--- src/rtl/crc7_pkg.sv ---
// Shared definitions for the CRC-7 (x^7 + x^3 + 1) encoder/checker family:
// field widths, the generator's low-order terms, the checker FSM state type
// and a helper that yields the syndrome of a single-bit error.
package crc7_pkg;

    localparam int CRC7_DATA_W = 16;
    localparam int CRC7_W      = 7;
    localparam int CRC7_CW_W   = CRC7_DATA_W + CRC7_W;

    // Generator terms below x^7; the x^7 term is implied by the register width.
    localparam logic [CRC7_W-1:0] CRC7_POLY = 7'h09;

    typedef enum logic [1:0] {
        ST_IDLE,
        ST_SHIFT,
        ST_FIX,
        ST_DONE
    } crc7_state_e;

    // Syndrome left by an error in codeword bit p alone: x^p mod g.
    // The loop has a constant bound so it unrolls into constants when p is
    // itself a loop constant at the call site.
    function automatic logic [CRC7_W-1:0] crc7_bit_syndrome(input int p);
        logic [CRC7_W-1:0] s;
        s = CRC7_W'(1);
        for (int i = 0; i < CRC7_CW_W; i++) begin
            if (i < p) begin
                s = {s[CRC7_W-2:0], 1'b0} ^ (s[CRC7_W-1] ? CRC7_POLY : '0);
            end
        end
        return s;
    endfunction

endpackage

--- src/rtl/crc7_serial_rem.sv ---
// Bit-serial CRC-7 remainder register with synchronous clear and enable.
// It is a plain polynomial divider: each bit enters at the low end and the
// x^7 overflow folds back as POLY, so after a whole codeword the register
// holds codeword mod g. A clean codeword leaves zero and a lone error in bit
// p leaves x^p mod g.
module crc7_serial_rem #(
    parameter int           W    = 7,
    parameter logic [W-1:0] POLY = 7'h09
) (
    input  logic         clk,
    input  logic         rst_n,
    input  logic         clr_i,
    input  logic         en_i,
    input  logic         bit_i,
    output logic [W-1:0] rem_o
);

    logic [W-1:0] rem_q;
    logic [W-1:0] rem_d;

    // Next remainder: clear wins over a shift step.
    always_comb begin
        rem_d = rem_q;
        if (clr_i) begin
            rem_d = '0;
        end else if (en_i) begin
            rem_d = {rem_q[W-2:0], bit_i} ^ (rem_q[W-1] ? POLY : '0);
        end
    end

    // Remainder state.
    // NOTE: state is only ever assigned with <= here so every flop samples
    // values from before the edge, independent of block ordering.
    always_ff @(posedge clk or negedge rst_n) begin
        if (!rst_n) begin
            rem_q <= '0;
        end else begin
            rem_q <= rem_d;
        end
    end

    assign rem_o = rem_q;

endmodule

--- src/rtl/crc7_check.sv ---
// Receive-side CRC-7 checker. Takes {data, crc} over valid/ready, divides the
// codeword MSB first through crc7_serial_rem, then presents the data, the
// pass/fail verdict and the syndrome, and keeps a saturating count of failed
// codewords.
// Build option CRC7_CORRECT_EN: adds a FIX state that repairs any single-bit
// error and an extra output port 'corrected'.
module crc7_check
    import crc7_pkg::*;
#(
    parameter int                DATA_W = CRC7_DATA_W,
    parameter int                CRC_W  = CRC7_W,
    parameter logic [CRC_W-1:0]  POLY   = CRC7_POLY,
    parameter int                CNT_W  = 8
) (
    input  logic                      clk,
    input  logic                      reset,
    input  logic                      in_valid,
    output logic                      in_ready,
    input  logic [DATA_W+CRC_W-1:0]   codeword_in,
    output logic                      out_valid,
    input  logic                      out_ready,
    output logic [DATA_W-1:0]         data_out,
    output logic                      crc_ok,
    output logic [CRC_W-1:0]          syndrome,
    output logic [CNT_W-1:0]          err_count
`ifdef CRC7_CORRECT_EN
    ,
    output logic                      corrected
`endif
);

    localparam int CW_W      = DATA_W + CRC_W;
    localparam int BIT_CNT_W = $clog2(CW_W);

    crc7_state_e            state_q;
    logic [CW_W-1:0]        cw_q;
    logic [BIT_CNT_W-1:0]   bit_cnt_q;
    logic                   in_ready_q;
    logic                   out_valid_q;
    logic [DATA_W-1:0]      data_out_q;
    logic [CNT_W-1:0]       err_count_q;
    logic [CNT_W-1:0]       err_count_d;
    logic [CRC_W-1:0]       rem;
    logic                   accept;
    logic                   rem_ok;

    assign accept = in_valid && in_ready_q;
    assign rem_ok = (rem == '0);

    // The remainder register doubles as the syndrome register: it is cleared
    // on accept and then holds the final remainder until the next accept.
    crc7_serial_rem #(
        .W    (CRC_W),
        .POLY (POLY)
    ) u_rem (
        .clk   (clk),
        .rst_n (reset),
        .clr_i (accept),
        .en_i  (state_q == ST_SHIFT),
        .bit_i (cw_q[bit_cnt_q]),
        .rem_o (rem)
    );

`ifdef CRC7_CORRECT_EN
    // Single-bit error locator. The syndromes x^p mod g are distinct for
    // p < 127, so at most one position can match; zero never matches.
    logic [CW_W-1:0]   hit;
    logic [DATA_W-1:0] data_flip;
    logic              fix_hit;
    logic              corrected_q;

    // Compare the final remainder against every single-bit syndrome.
    always_comb begin
        hit = '0;
        for (int p = 0; p < CW_W; p++) begin
            hit[p] = (rem == crc7_bit_syndrome(p));
        end
    end

    // Hits below CRC_W land in the CRC field and leave the data untouched.
    assign data_flip = hit[CW_W-1:CRC_W];
    assign fix_hit   = |hit;
    assign corrected = corrected_q;
`endif

    // Saturating failure count, advanced only on a failing result handshake.
    always_comb begin
        err_count_d = err_count_q;
        if (!rem_ok && (err_count_q != {CNT_W{1'b1}})) begin
            err_count_d = err_count_q + 1'b1;
        end
    end

    // Control FSM with registered handshake and data outputs.
    // NOTE: the async reset clears only control and output flops; cw_q is
    // also cleared so the serial bit input is never X after reset.
    always_ff @(posedge clk or negedge reset) begin
        if (!reset) begin
            state_q     <= ST_IDLE;
            cw_q        <= '0;
            bit_cnt_q   <= '0;
            in_ready_q  <= 1'b1;
            out_valid_q <= 1'b0;
            data_out_q  <= '0;
            err_count_q <= '0;
`ifdef CRC7_CORRECT_EN
            corrected_q <= 1'b0;
`endif
        end else begin
            case (state_q)
                ST_IDLE: begin
                    if (accept) begin
                        cw_q       <= codeword_in;
                        data_out_q <= codeword_in[CW_W-1 -: DATA_W];
                        bit_cnt_q  <= BIT_CNT_W'(CW_W - 1);
                        in_ready_q <= 1'b0;
                        state_q    <= ST_SHIFT;
`ifdef CRC7_CORRECT_EN
                        corrected_q <= 1'b0;
`endif
                    end
                end

                ST_SHIFT: begin
                    if (bit_cnt_q == '0) begin
`ifdef CRC7_CORRECT_EN
                        state_q     <= ST_FIX;
`else
                        state_q     <= ST_DONE;
                        out_valid_q <= 1'b1;
`endif
                    end else begin
                        bit_cnt_q <= bit_cnt_q - 1'b1;
                    end
                end

`ifdef CRC7_CORRECT_EN
                ST_FIX: begin
                    data_out_q  <= data_out_q ^ data_flip;
                    corrected_q <= fix_hit;
                    out_valid_q <= 1'b1;
                    state_q     <= ST_DONE;
                end
`endif

                ST_DONE: begin
                    if (out_ready) begin
                        out_valid_q <= 1'b0;
                        in_ready_q  <= 1'b1;
                        err_count_q <= err_count_d;
                        state_q     <= ST_IDLE;
                    end
                end

                default: begin
                    state_q     <= ST_IDLE;
                    in_ready_q  <= 1'b1;
                    out_valid_q <= 1'b0;
                end
            endcase
        end
    end

    assign in_ready  = in_ready_q;
    assign out_valid = out_valid_q;
    assign data_out  = data_out_q;
    assign syndrome  = rem;
    // Verdict is only meaningful with a result; it reads 0 otherwise.
    assign crc_ok    = out_valid_q && rem_ok;
    assign err_count = err_count_q;

endmodule

--- config.mk ---
export PLATFORM = asap7
export DESIGN_NAME = crc7_check
export DESIGN_NICKNAME = d
export VERILOG_FILES = /design/src/rtl/crc7_pkg.sv /design/src/rtl/crc7_serial_rem.sv /design/src/rtl/crc7_check.sv
export SDC_FILE = /design/constraint.sdc
export NUM_CORES = 1
export LEC_CHECK = 0
export BUFFER_PORTS_ARGS = -buffer_cell BUFx2_ASAP7_75t_R
export CAP_MARGIN = 10
export CORE_UTILIZATION = 50
export CORNER = WC
export CTS_CLUSTER_DIAMETER = 30
export DETAILED_ROUTE_END_ITERATION = 6
export GPL_ROUTABILITY_DRIVEN = 0
export MAX_ROUTING_LAYER = M5
export PLACE_DENSITY = 0.78
export SLEW_MARGIN = 20
export SYNTH_ARGS = -nofsm -noshare
export SYNTH_HDL_FRONTEND = slang
export SYNTH_SLANG_ARGS = --single-unit
--- constraint.sdc ---
# times in ps, capacitances in fF
create_clock -name clk -period 390 [get_ports clk]
set_input_delay 19.5 -clock clk [delete_from_list [all_inputs] [get_ports clk]]
set_output_delay 19.5 -clock clk [all_outputs]
set_load 3 [all_outputs]
Word-level counts from Yosys, hierarchy flattened
Cells that the tools add are included.

storage, ports and cells
  flip-flop bits (word level) = 63
  bits in latches = 0
  RAM bits = 0
  bits in read-only memories = 0
  input port bits = 27
  memories kept = 0

operators by class
  $add $sub $neg = 2
  $mul = 0
  div/mod/pow operators = 0
  $lt $le $gt $ge = 1
  equality and inequality tests = 7
  shift operators = 0
  muxes and demuxes = 18
  bitwise operators = 3
  reductions and logical operators = 15

operator list
  kind                                                                  count
  3-bit AND reduction                                                   5
  7-bit two-way mux                                                     2
  5-bit two-way mux                                                     2
  5-bit case mux with 2 select lines                                    1
  8-bit by 1-bit adder with 8-bit output, second input constant         1
  2-bit != test, second input constant                                  4
  8-bit != test, second input constant                                  1
  7-bit logical NOT                                                     1
  7-bit XOR                                                             1
  5-bit by 6-bit < comparator with 1-bit output, second input constant  1
  2-bit two-way mux                                                     3
  1-bit case mux with 3 select lines                                    2
  2-bit case mux with 3 select lines                                    1
  1-bit binary-select mux with 5-bit select                             1
  5-bit logical NOT                                                     1
  1-bit two-way mux                                                     5
  5-bit by 1-bit subtractor with 5-bit output, second input constant    1
  4-bit two-way mux                                                     1
  2-bit nonzero test                                                    2
  1-bit logical AND                                                     3
  2-bit by 1-bit == test with 1-bit output, second input constant       1
  2-bit == test, second input constant                                  1
  2-bit logical NOT                                                     1
  1-bit NOT                                                             2
  other kinds (2)                                                       2

Depth between registers and ports, before layout
Gate-level depths: netlist of run 1.

  word-level depth = 5
  gate-level depth with buffers = 7

By module
Synthesis of run 1 repeated with hierarchy kept, for this count alone.

second synthesis, totals
  cell total of the unflattened synthesis = 284
  area total of the unflattened synthesis = 38.243 µm²

modules (own cells, without submodules)
  module           instances  cells an instance  area each (µm²)  sequential area each (µm²)
  crc7_check       1          244                32.528           15.163
  crc7_serial_rem  1          40                 5.715            2.654

Least setup slack after synthesis of run 1
Ideal clock, no wire load.

  kind = reg2reg
  from = reg u_rem.rem_q[2], in the netlist u_rem.rem_o[2]
  to = reg err_count_q[4], in the netlist err_count[4]
  library setup time = 34.5 ps
  data arrival time = 368.8 ps
  data required time = 355.5 ps
  path slack = -13.2 ps
  stages on the path, launching flop included = 7
  buffers on the path = 0
  cell sequence = DFFASRHQNx1 > AND4x1 > AND4x1 > OR4x1 > AO21x2 > OR3x1 > XNOR2x2

on the way
  longest elaborated chain between the ends = 4

ends and longest elaborated chain
  element                               RTL line               text
  from (decl)                           crc7_serial_rem.sv:18  logic [W-1:0] rem_q;
  from (signal assigned)                crc7_serial_rem.sv:38  rem_q <= rem_d;
  7-bit logical NOT                     crc7_check.sv:48       assign rem_ok = (rem == '0);
  1-bit logical NOT                     crc7_check.sv:89       if (!rem_ok && (err_count_q != {CNT_W{1'b1}})) begin
  1-bit logical AND                     crc7_check.sv:89
  3-bit AND reduction (no source line)  -
  to (signal assigned)                  crc7_check.sv:150      err_count_q <= err_count_d;
  to (decl)                             crc7_check.sv:41       logic [CNT_W-1:0] err_count_q;

No other way between the ends.
A chain may end at the register's enable or synchronous reset.

Final worst setup path of run 1
  from = reg u_rem.rem_q[5], in the netlist u_rem.rem_o[5]
  to = reg err_count_q[4], in the netlist err_count[4]

Same word-level chain as after synthesis.

==> summary.txt, run 1 <==
Power and ir drop
  • Sw power: around 250 uW
  • Pwr/cell area: 12800 mW/mm^2
  • Seq pwr share: about 33%
  • Peak VDD IR: 3.47 mV
  • Clock Power Share: about 8.7%
  • Switching share of power: 38.7%
  • Leakage: slightly above 0.5 uW
  • Comb pwr share: between 50 and 60%
  • Pint: between 300 and 400 uW

Flow run
  • Maxcap violations: 0

Synthesis
  • FF+latch count, synth: 47
  • Synth cell types: 29
  • Yosys warnings: 1
  • Cells after synthesis: about 290
  • Netlist Area Pre-Place: between 30 and 40 sq um
  • Seq/Total Area, Yosys: 46.9%
  • Syn_area_per_cell: about 0.13 sq um

STA
  • Final Hold Viols: 0
  • Final WS setup: -16.9 ps
  • Worst slew margin: approximately 57%
  • Pins Over Slew Limit: 0
  • Unrepaired setup endpoints after global routing: true
  • Max Fclk: 2460 MHz
  • Worst Tran Pin Value: about 140 ps
  • Minimum clock period: approximately 410 ps
  • Crit share post-route: 104%
  • Endpoints failing setup: 7
  • WHS: approximately 5.4 ps
  • Clock Skew: roughly 9.9 ps

Routing
  • Via/cell ratio: slightly below 6
  • Number of routed nets with antenna violations: 0
  • DRC errors left: 0
  • WL/cell: about 1.5 microns
  • Via count: around 2900
  • Post-Route WL: ~740 microns
  • Initial DRC Count: 80
  • 1st-pass router iterations: 4

Floorplanning
  • Core area: around 75 sq um
  • Starting density of the core: roughly half
  • # IOs: 61
  • Die ar.: 115 sq um
  • Row count: 32
  • Die H: around 11 microns
  • Die width: between 10 and 15 microns

Critical path
  • Worst reg2reg path depth: 6
  • Critical path class: reg -> reg
  • Crit. End Element: flop
  • WP data arrival: approximately 460 ps
  • Critical Path RT: approximately 450 ps
  • CP Max Fanout: 5
  • Startpoint Class: flop

Clock network
  • Root Driver: BUFx2
  • H-tree levels: 2
  • Worst-Skew Late Latency: 82 ps
  • Reg clk slew, reported paths: around 57 ps
  • CTS buffer count: 5
  • Clock Sinks: 47
  • Worst-case clock buffer depth: 2
  • CTS tree: done

Placement
  • Placed instance area: between 40 and 50 sq um
  • Dpl cells: 449
  • PortBufs: 60
  • Setup WS pre-CTS: -9.96 ps
  • Detailed Place HPWL: about 560 microns

Worst hold path
  • Hold path depth: 4
  • Worst Hold Class: in -> reg

Cells and area
  • Leading cell type in the layout, fill and taps excluded: BUFx2
  • Final-stage net count: 464
  • P&R area growth vs syn: 31.3%
  • Layout Cells excl Fill: between 500 and 600
  • Most frequent cells in the layout: BUFx2 (132), DFFASRHQNx1 (47), TIEHIx1 (47)
  • ANT cells: 0
  • Design area: 49.9 sq um
  • Layout cell share with drive strength beyond 1: ~45%

GRT
  • Total track usage: around 11%
  • Grt total ovfl: 0
  • Largest net degree at the start of global routing: 29
  • Number of global-route vias before repair: approximately 2900
  • Global-route wire length before repair: around 1200 microns

Run status
  • Status: complete, but fails checks
  • Failing checks: setup timing
-- power groups by stage --
stage / logic (uW) / registers [uW] / clock network, uW
5_1_grt: 389 / 218 / 59.7
6_report: 371 / 214 / 55.4
3_5_place_dp: 359 / 218 / 0
2_1_floorplan: 300 / 217 / 0
4_1_cts: 370 / 214 / 56.6
3_3_place_gp: 355 / 217 / 0
-- cell usage after synthesis, drive strengths merged --
library cell	count	area, sq um
DFFASRHQN	47	17.8
INV	46	2.04
AO21	37	3.25
BUF	35	2.71
AND2	30	2.62
NAND2	15	1.31
OA211	14	1.63
OR3	14	1.22
NOR2	10	0.875
AND4	5	0.510
OAI21	5	0.583
XNOR2	5	0.816
OR4	4	0.408
AND3	3	0.262
AOI21	3	0.350
OA21	3	0.306
AO32	2	0.233
AOI22	2	0.292
OA31	1	0.219
OAI22	1	0.146
OR2	1	0.0875
OR5	1	0.117
TIEHI	1	0.0437
XOR2	1	0.160
-- metal layers --
layer  share of wire (%)  up-vias  track usage (%)  wire length, microns
M4                   9.3       34             2.67                    69
M3                    51      147             17.9                   375
M5                   4.0        0             2.33                    30
M1                     -     1157                -                     -
M2                    36     1559             17.4                   265
M6                     0        0                -                     0
M7                     0        -                -                     0
-- flip-flops by register name (all words and copies together) (netlist names) --
| signal | cells |
|---|---|
| cw_q | 22 |
| err_count | 8 |
| u_rem.rem_o | 7 |
| bit_cnt_q | 5 |
| state_q | 2 |
| data_out | 1 |
| in_ready | 1 |
| out_valid | 1 |
-- metrics by stage --
step                setup TNS [ps]  util (%)  total power (uW)
floorplan                    -30.8         -               516
global placement             -1.30      61.1               572
detailed placement           -19.0      61.1               577
CTS                          -49.1      65.7               641
global route                  -153      66.5               666
finish                       -56.8      66.5               641
-- cell families (layout without fill, tap and decap cells) --
family,Yosys count,in the layout,synth area share (%)
XOR/XNOR,6,6,2.57
AO/OA/AOI/OAI,68,68,18.4
other,1,47,0.115
flip-flops,47,47,46.9
buffers and inverters,81,187,12.5
AND/OR/NAND/NOR,83,83,19.5
-- worst max-delay path: stages (launching register included) --
cell and delay [ps]:
DFFASRHQNx1 103, AND4x1 36, AND4x1 31, OR4x1 65, AO21x2 51, OR3x1 53
XNOR2x2 46
-- what timing repair did --
action,CTS,global route
gates resized for setup,1,1
hold buffers,34,7
endpoints found under the hold margin,47,7
endpoints found under the setup margin,6,10
setup buffers,3,1
pin swaps,0,1
-- layout make-up --
| type | instances | area, sq um |
|---|---|---|
| fillers | 408 | 25.2 |
| flip-flops and latches | 47 | 17.8 |
| well taps | 64 | 1.87 |
| multi-input cells | 157 | 15.4 |
| inverters | 46 | 2.06 |
| clock buffers | 8 | 0.714 |
| repair buffers | 133 | 10.0 |
| tie cells | 47 | 2.06 |
-- worst paths after layout --
| path | start | slack (ps) | end |
|---|---|---|---|
| min in group asynchronous | reset | 9 | data_out[15]$_DFFE_PN0P_ |
| setup reg to reg | u_rem.rem_o[5]$_DFFE_PN0P_ | -17 | err_count[4]$_DFFE_PN0P_ |
| max in group asynchronous | reset | 293 | in_ready$_DFFE_PN1P_ |
| setup / recovery | u_rem.rem_o[5]$_DFFE_PN0P_ | -17 | err_count[4]$_DFFE_PN0P_ |
| hold reg to reg | err_count[7]$_DFFE_PN0P_ | 88 | err_count[7]$_DFFE_PN0P_ |
| hold / removal | out_ready | 5 | out_valid$_DFFE_PN0P_ |
(Power assumes the default switching activity.)
==> run 2, diff against run 1 <==
--- a/config.mk
+++ b/config.mk
@@ -7,13 +7,15 @@
 export LEC_CHECK = 0
 export BUFFER_PORTS_ARGS = -buffer_cell BUFx2_ASAP7_75t_R
 export CAP_MARGIN = 10
-export CORE_UTILIZATION = 50
+export CELL_PAD_IN_SITES_DETAIL_PLACEMENT = 1
+export CELL_PAD_IN_SITES_GLOBAL_PLACEMENT = 2
+export CORE_UTILIZATION = 32
 export CORNER = WC
 export CTS_CLUSTER_DIAMETER = 30
 export DETAILED_ROUTE_END_ITERATION = 6
 export GPL_ROUTABILITY_DRIVEN = 0
 export MAX_ROUTING_LAYER = M5
-export PLACE_DENSITY = 0.78
+export PLACE_DENSITY_LB_ADDON = 0.1
 export SLEW_MARGIN = 20
 export SYNTH_ARGS = -nofsm -noshare
 export SYNTH_HDL_FRONTEND = slang
==> summary.txt, run 2 (same netlist as run 1, synthesis figures left out) <==
Floorplanning
  • Die width: 12.9 microns (+20%)
  • # IOs: 61 (unchanged)
  • Row count: 40 (+25%)
  • Die ar.: 166 sq um (+45%)
  • Core area: 117 sq um (+56%)
  • Die H: 12.9 microns (+20%)
  • Starting density of the core: 32.4% (-18 points)

STA
  • Endpoints failing setup: 4 (-3)
  • Max Fclk: 2460 MHz (+0.21%)
  • WHS: 2.99 ps (-2.39 ps)
  • Minimum clock period: 406 ps (-0.848 ps)
  • Final Hold Viols: 0 (unchanged)
  • Clock Skew: 6.70 ps (-3.19 ps)
  • Worst slew margin: 57.7% (+0.31 points)
  • Pins Over Slew Limit: 0 (unchanged)
  • Crit share post-route: 104% (-0.22 points)
  • Worst Tran Pin Value: 136 ps (-1.00 ps)
  • Unrepaired setup endpoints after global routing: true
  • Final WS setup: -16.0 ps (+0.848 ps)

Cells and area
  • Final-stage net count: 466 (+0.43%)
  • Largest Register: cw_q
  • Number of flip-flops in the largest register: 22 (unchanged)
  • P&R area growth vs syn: 34.2%
  • Fillers: 821 (+100%)
  • Leading cell type in the layout, fill and taps excluded: BUFx2
  • Most frequent cells in the layout: BUFx2 (124), DFFASRHQNx1 (47), TIEHIx1 (47)
  • Design area: 51.0 sq um (+2.2%)
  • ANT cells: 0 (unchanged)
  • Layout cell share with drive strength beyond 1: 45.9% (+0.48 points)

Critical path
  • RR Endpoint: err_count[4]$_DFFE_PN0P_
  • Crit. End Element: flop
  • WP data arrival: 465 ps (about the same)
  • Bufs and invs on worst path: 0 (unchanged)
  • Startpoint Class: flop
  • Worst path slowest cell: DFFASRHQNx1
  • Critical path class: reg -> reg
  • Cell chain of the critical path: AND4x1, AND4x1, OR4x1, AO21x2, OR3x1, XNOR2x2
  • Worst reg2reg path depth: 6 (unchanged)
  • Critical Path RT: 449 ps (+2 ps)
  • R2R setup slack: -16 ps (about the same)
  • CP Max Fanout: 5 (unchanged)
  • RR Startpoint: u_rem.rem_o[5]$_DFFE_PN0P_
  • Most frequent cell on the critical path: AND4x1
  • CP top delay family: simple AND/OR/NAND/NOR gates
  • Worst path max stage delay: 99 ps (-4 ps)

Routing
  • Number of routed nets with antenna violations: 0 (unchanged)
  • Via count: 2850 (-1.6%)
  • Routed M2 length: 315 microns (+19%)
  • WL/cell: 1.57 microns (+6.4%)
  • DRC errors left: 0 (unchanged)
  • Via/cell ratio: 5.48 (-5.0%)
  • 1st-pass router iterations: 3 (-1)
  • Highest Signal Layer: M5
  • WL M3: 420 microns (+12%)
  • Initial DRC Count: 40 (-50%)
  • WL M4: 49 microns (-29%)
  • Post-Route WL: 817 microns (+10%)

Worst hold path
  • Hold path depth: 4 (unchanged)
  • Worst hold start: out_ready
  • Worst Hold Class: in -> reg
  • Hold Path End: out_valid$_DFFE_PN0P_

Power and ir drop
  • Final Power: 658 uW (+2.7%)
  • Leakage: 0.527 uW (+4.6%)
  • Peak VDD IR: 4.96 mV (+43%)
  • Pwr/cell area: 12900 mW/mm^2 (+0.47%)

Clock network
  • Worst-case clock buffer depth: 2 (unchanged)
  • CTS buffer count: 5 (unchanged)
  • CTS tree: done
  • Root Driver: BUFx4
  • Clock Sinks: 47 (unchanged)
  • Worst-Skew Late Latency: 85 ps (+4 ps)
  • H-tree levels: 2 (unchanged)
  • Reg clk slew, reported paths: 43 ps (-14 ps)

GRT
  • Global-route wire length before repair: 1360 microns (+11%)
  • Number of global-route vias before repair: 3009 (+4.4%)
  • Largest net degree at the start of global routing: 29 (unchanged)
  • Total track usage: 8.23% (-2.6 points)
  • Grt total ovfl: 0 (unchanged)

Placement
  • Detailed Place HPWL: 625 microns (+12%)
  • Placed instance area: 46.8 sq um (+2.0%)
  • Setup WS pre-CTS: -12.5 ps (-2.50 ps)
  • PortBufs: 60 (unchanged)

Run status
  • Status: complete, but fails checks
  • Failing checks: setup timing

Flow run
  • Maxcap violations: 0 (unchanged)
[run 2: worst min-delay path, cell delays in order]
cell	delay, ps
BUFx2	19
BUFx2	25
INVx1	15
AO32x1	39
[run 2: area by class of cell]
type                            instances  area [sq um]  share of cell area (%)
Clock buffer                            6         0.714                    1.40
Tap cell                               80          2.33                    4.57
Sequential cell                        47          17.8                    34.9
Inverter                               46          2.06                    4.03
Multi-Input combinational cell        157          15.6                    30.5
Clock inverter                          2         0.175                   0.343
Timing Repair Buffer                  135          10.3                    20.2
Tie cell                               47          2.06                    4.03
[run 2: worst max path at each step]
stage / startpoint / end / slack [ps] / depth (start not counted)
floorplan: u_rem.rem_o[0]$_DFFE_PN0P_ / err_count[4]$_DFFE_PN0P_ / -10 / 6
global placement: bit_cnt_q[2]$_DFFE_PN0P_ / u_rem.rem_o[0]$_DFFE_PN0P_ / -8 / 7
detailed placement: bit_cnt_q[2]$_DFFE_PN0P_ / u_rem.rem_o[0]$_DFFE_PN0P_ / -12 / 7
CTS: bit_cnt_q[0]$_DFFE_PN0P_ / u_rem.rem_o[0]$_DFFE_PN0P_ / -15 / 7
global route: u_rem.rem_o[5]$_DFFE_PN0P_ / err_count[2]$_DFFE_PN0P_ / -29 / 6
finish: u_rem.rem_o[5]$_DFFE_PN0P_ / err_count[4]$_DFFE_PN0P_ / -16 / 6
[run 2: stage by stage]
stage	utilization, %	setup TNS [ps]	std cells
5_1_grt	43.5	-140	520
3_3_place_gp	39.9	-14.9	471
6_report	43.5	-52.0	520
2_1_floorplan	-	-30.8	332
4_1_cts	43.0	-56.0	516
3_5_place_dp	39.9	-39.9	471
[run 2: layer usage]
metal  GRT usage (%)  vias to the layer above
M7                 -                        -
M2              12.7                     1557
M4              2.31                       38
M6                 -                        0
M1                 -                     1161
M5              2.06                        0
M3              13.6                       94
[run 2: power breakdown]
part | switching, uW | internal [uW]
registers | 34.8 | 181
logic | 182 | 194
clock network | 37.1 | 28.7
total | 254 | 403
[run 2: what timing repair did]
action / 4_1_cts / 5_1_grt
pin swaps: 1 / 2
hold endpoints to repair: 47 / 0
setup buffers: 1 / 4
setup endpoints to repair: 8 / 12
hold buffers: 36 / 0
gates resized for setup: 3 / 7
==> run 3, diff against run 2 <==
--- a/config.mk
+++ b/config.mk
@@ -9,7 +9,7 @@
 export CAP_MARGIN = 10
 export CELL_PAD_IN_SITES_DETAIL_PLACEMENT = 1
 export CELL_PAD_IN_SITES_GLOBAL_PLACEMENT = 2
-export CORE_UTILIZATION = 32
+export CORE_UTILIZATION = 36
 export CORNER = WC
 export CTS_CLUSTER_DIAMETER = 30
 export DETAILED_ROUTE_END_ITERATION = 6
==> constraint.sdc (replaced) <==
# times in ps, capacitances in fF
create_clock -name clk -period 410 [get_ports clk]
set_input_delay 20.5 -clock clk [delete_from_list [all_inputs] [get_ports clk]]
set_output_delay 20.5 -clock clk [all_outputs]
set_load 3 [all_outputs]
==> summary.txt, run 3 (same netlist as run 1, synthesis figures left out) <==
GRT
  • Total track usage: 9.20% (+0.97 points)
  • Grt total ovfl: 0 (unchanged)
  • Largest net degree at the start of global routing: 29 (unchanged)
  • Global-route wire length before repair: 1370 microns (+0.81%)
  • Number of global-route vias before repair: 2939 (-2.3%)

Routing
  • 1st-pass router iterations: 2 (-1)
  • Number of routed nets with antenna violations: 0 (unchanged)
  • WL M4: 44 microns (-10%)
  • WL M3: 433 microns (+3.1%)
  • DRC errors left: 0 (unchanged)
  • WL/cell: 1.64 microns (+4.2%)
  • Initial DRC Count: 58 (+45%)
  • Post-Route WL: 848 microns (+3.8%)
  • Routed M2 length: 330 microns (+4.8%)
  • Via count: 2970 (+4.2%)
  • Via/cell ratio: 5.73 (+4.6%)

Power and ir drop
  • Leakage: 0.512 uW (-2.7%)
  • Peak VDD IR: 3.53 mV (-29%)
  • Pwr/cell area: 12100 mW/mm^2 (-5.9%)

Cells and area
  • Largest Register: cw_q
  • Final-stage net count: 471 (+1.1%)
  • Design area: 50.8 sq um (-0.43%)
  • Final Core Density: 49.8% (+6.3 points)
  • P&R area growth vs syn: 33.6%
  • ANT cells: 0 (unchanged)
  • Number of flip-flops in the largest register: 22 (unchanged)
  • Most frequent cells in the layout: BUFx2 (137), DFFASRHQNx1 (47), TIEHIx1 (47)
  • Layout cell share with drive strength beyond 1: 46.2% (+0.26 points)
  • Leading cell type in the layout, fill and taps excluded: BUFx2
  • Fillers: 742 (-9.6%)
  • Layout Cells excl Fill: 518 (-0.38%)

Critical path
  • WP data arrival: 472 ps (+7 ps)
  • RR Startpoint: u_rem.rem_o[2]$_DFFE_PN0P_
  • Most frequent cell on the critical path: AND4x1
  • Worst path max stage delay: 113 ps (+14 ps)
  • Crit. End Element: flop
  • Bufs and invs on worst path: 0 (unchanged)
  • Worst path slowest cell: DFFASRHQNx1
  • Worst reg2reg path depth: 6 (unchanged)
  • Startpoint Class: flop
  • CP Max Fanout: 4 (-1)
  • Cell chain of the critical path: AND4x1, AND4x1, OR4x1, AO21x2, OR3x1, XNOR2x2
  • Critical Path RT: 470 ps (+22 ps)
  • Critical Path Start: u_rem.rem_o[2]$_DFFE_PN0P_
  • Critical path class: reg -> reg
  • R2R setup slack: -2 ps (+14 ps)
  • CP top delay family: simple AND/OR/NAND/NOR gates
  • RR Endpoint: err_count[2]$_DFFE_PN0P_

Clock network
  • Root Driver: BUFx2
  • Clock Sinks: 47 (unchanged)
  • Reg clk slew, reported paths: 71 ps (+28 ps)
  • H-tree levels: 2 (unchanged)
  • CTS buffer count: 5 (unchanged)
  • CTS tree: done
  • Worst-case clock buffer depth: 2 (unchanged)
  • Worst-Skew Late Latency: 88 ps (+3 ps)

Placement
  • Dpl cells: 453 (-3.8%)
  • Detailed Place HPWL: 597 microns (-4.5%)
  • Placed instance area: 45.7 sq um (-2.4%)
  • PortBufs: 60 (unchanged)

Floorplanning
  • # IOs: 61 (unchanged)
  • Row count: 37 (-7.5%)
  • Starting density of the core: 37.3% (+4.9 points)
  • Die H: 12.3 microns (-4.8%)
  • Core area: 102 sq um (-13%)
  • Die width: 12.3 microns (-4.8%)
  • Die ar.: 151 sq um (-9.4%)

STA
  • Worst slew margin: 47.3% (-10 points)
  • Pins Over Slew Limit: 0 (unchanged)
  • Worst Tran Pin Value: 169 ps (+33.1 ps)
  • Final WS setup: -1.67 ps (+14.3 ps)
  • Crit share post-route: 100% (-3.7 points)
  • Final Hold Viols: 0 (unchanged)
  • Endpoints failing setup: 2 (-2)
  • Clock Skew: 13.4 ps (+6.72 ps)
  • Minimum clock period: 412 ps (+5.67 ps)
  • Setup_tns: -3.23 ps (+48.8 ps)
  • Unrepaired setup endpoints after global routing: true
  • Max Fclk: 2430 MHz (-1.4%)

Run status
  • Status: complete, but fails checks
  • Failing checks: setup timing

Worst hold path
  • Worst Hold Class: in -> async

Flow run
  • Maxcap violations: 0 (unchanged)
run 3: changes by cell type in the layout (fill, tap and decap cells not counted), moves of 2 or more:
cell / before / now
BUFx6f: 4 / 2
BUFx4: 5 / 0
INVx4: 2 / 0
BUFx2: 124 / 137
run 3: routing by layer:
metal	track usage [%]	vias up	part of all wire, %
M1	-	1171	-
M2	15.0	1649	39
M3	15.0	111	51
M4	2.07	39	5.2
M5	2.34	0	4.6
M6	-	0	0
M7	-	-	0
run 3: power breakdown:
group | switching [uW] | total (uW) | internal (uW) | leakage (uW)
logic | 169 | 349 | 180 | 0.389
registers | 37.7 | 210 | 172 | 0.111
clock network | 33.4 | 57.6 | 24.2 | 0.0123
total | 240 | 617 | 376 | 0.512
run 3: stage by stage:
step           hold WS (ps)  power [uW]  worst slack [ps]
2_1_floorplan         -22.3         491              6.76
3_3_place_gp           56.5         540              9.00
3_5_place_dp           57.2         543              2.77
4_1_cts                1.25         610            -0.288
5_1_grt              0.0361         644             -11.7
6_report               6.16         617             -1.67
run 3: area by class of cell:
class	count	area, sq um	area share, %
timing repair buffer	140	10.5	20.6
multi-input combinational	157	15.5	30.6
sequential	47	17.8	35.1
inverter	46	2.04	4.02
clock buffer	7	0.744	1.46
tie	47	2.06	4.05
tap	74	2.16	4.25
run 3: worst max-delay path by stage:
stage / depth (start not counted) / to / slack (ps)
after floorplan: 6 / err_count[4]$_DFFE_PN0P_ / 7
after global placement: 7 / u_rem.rem_o[0]$_DFFE_PN0P_ / 9
after detailed placement: 7 / u_rem.rem_o[0]$_DFFE_PN0P_ / 3
after CTS: 6 / err_count[4]$_DFFE_PN0P_ / -0.3
after global routing: 6 / err_count[4]$_DFFE_PN0P_ / -12
final: 6 / err_count[2]$_DFFE_PN0P_ / -2
run 3: repair_timing:
action / CTS / global route
hold buffers: 39 / 10
setup buffers: 4 / 4
pin swaps: 4 / 5
cloned: 0 / 1
endpoints found under the setup margin: 4 / 7
resized for setup: 1 / 5
endpoints found under the hold margin: 52 / 10
run 3: worst min-delay path: cells and delay by family:
family	cells	cell delay, ps
buffers and inverters	5	130
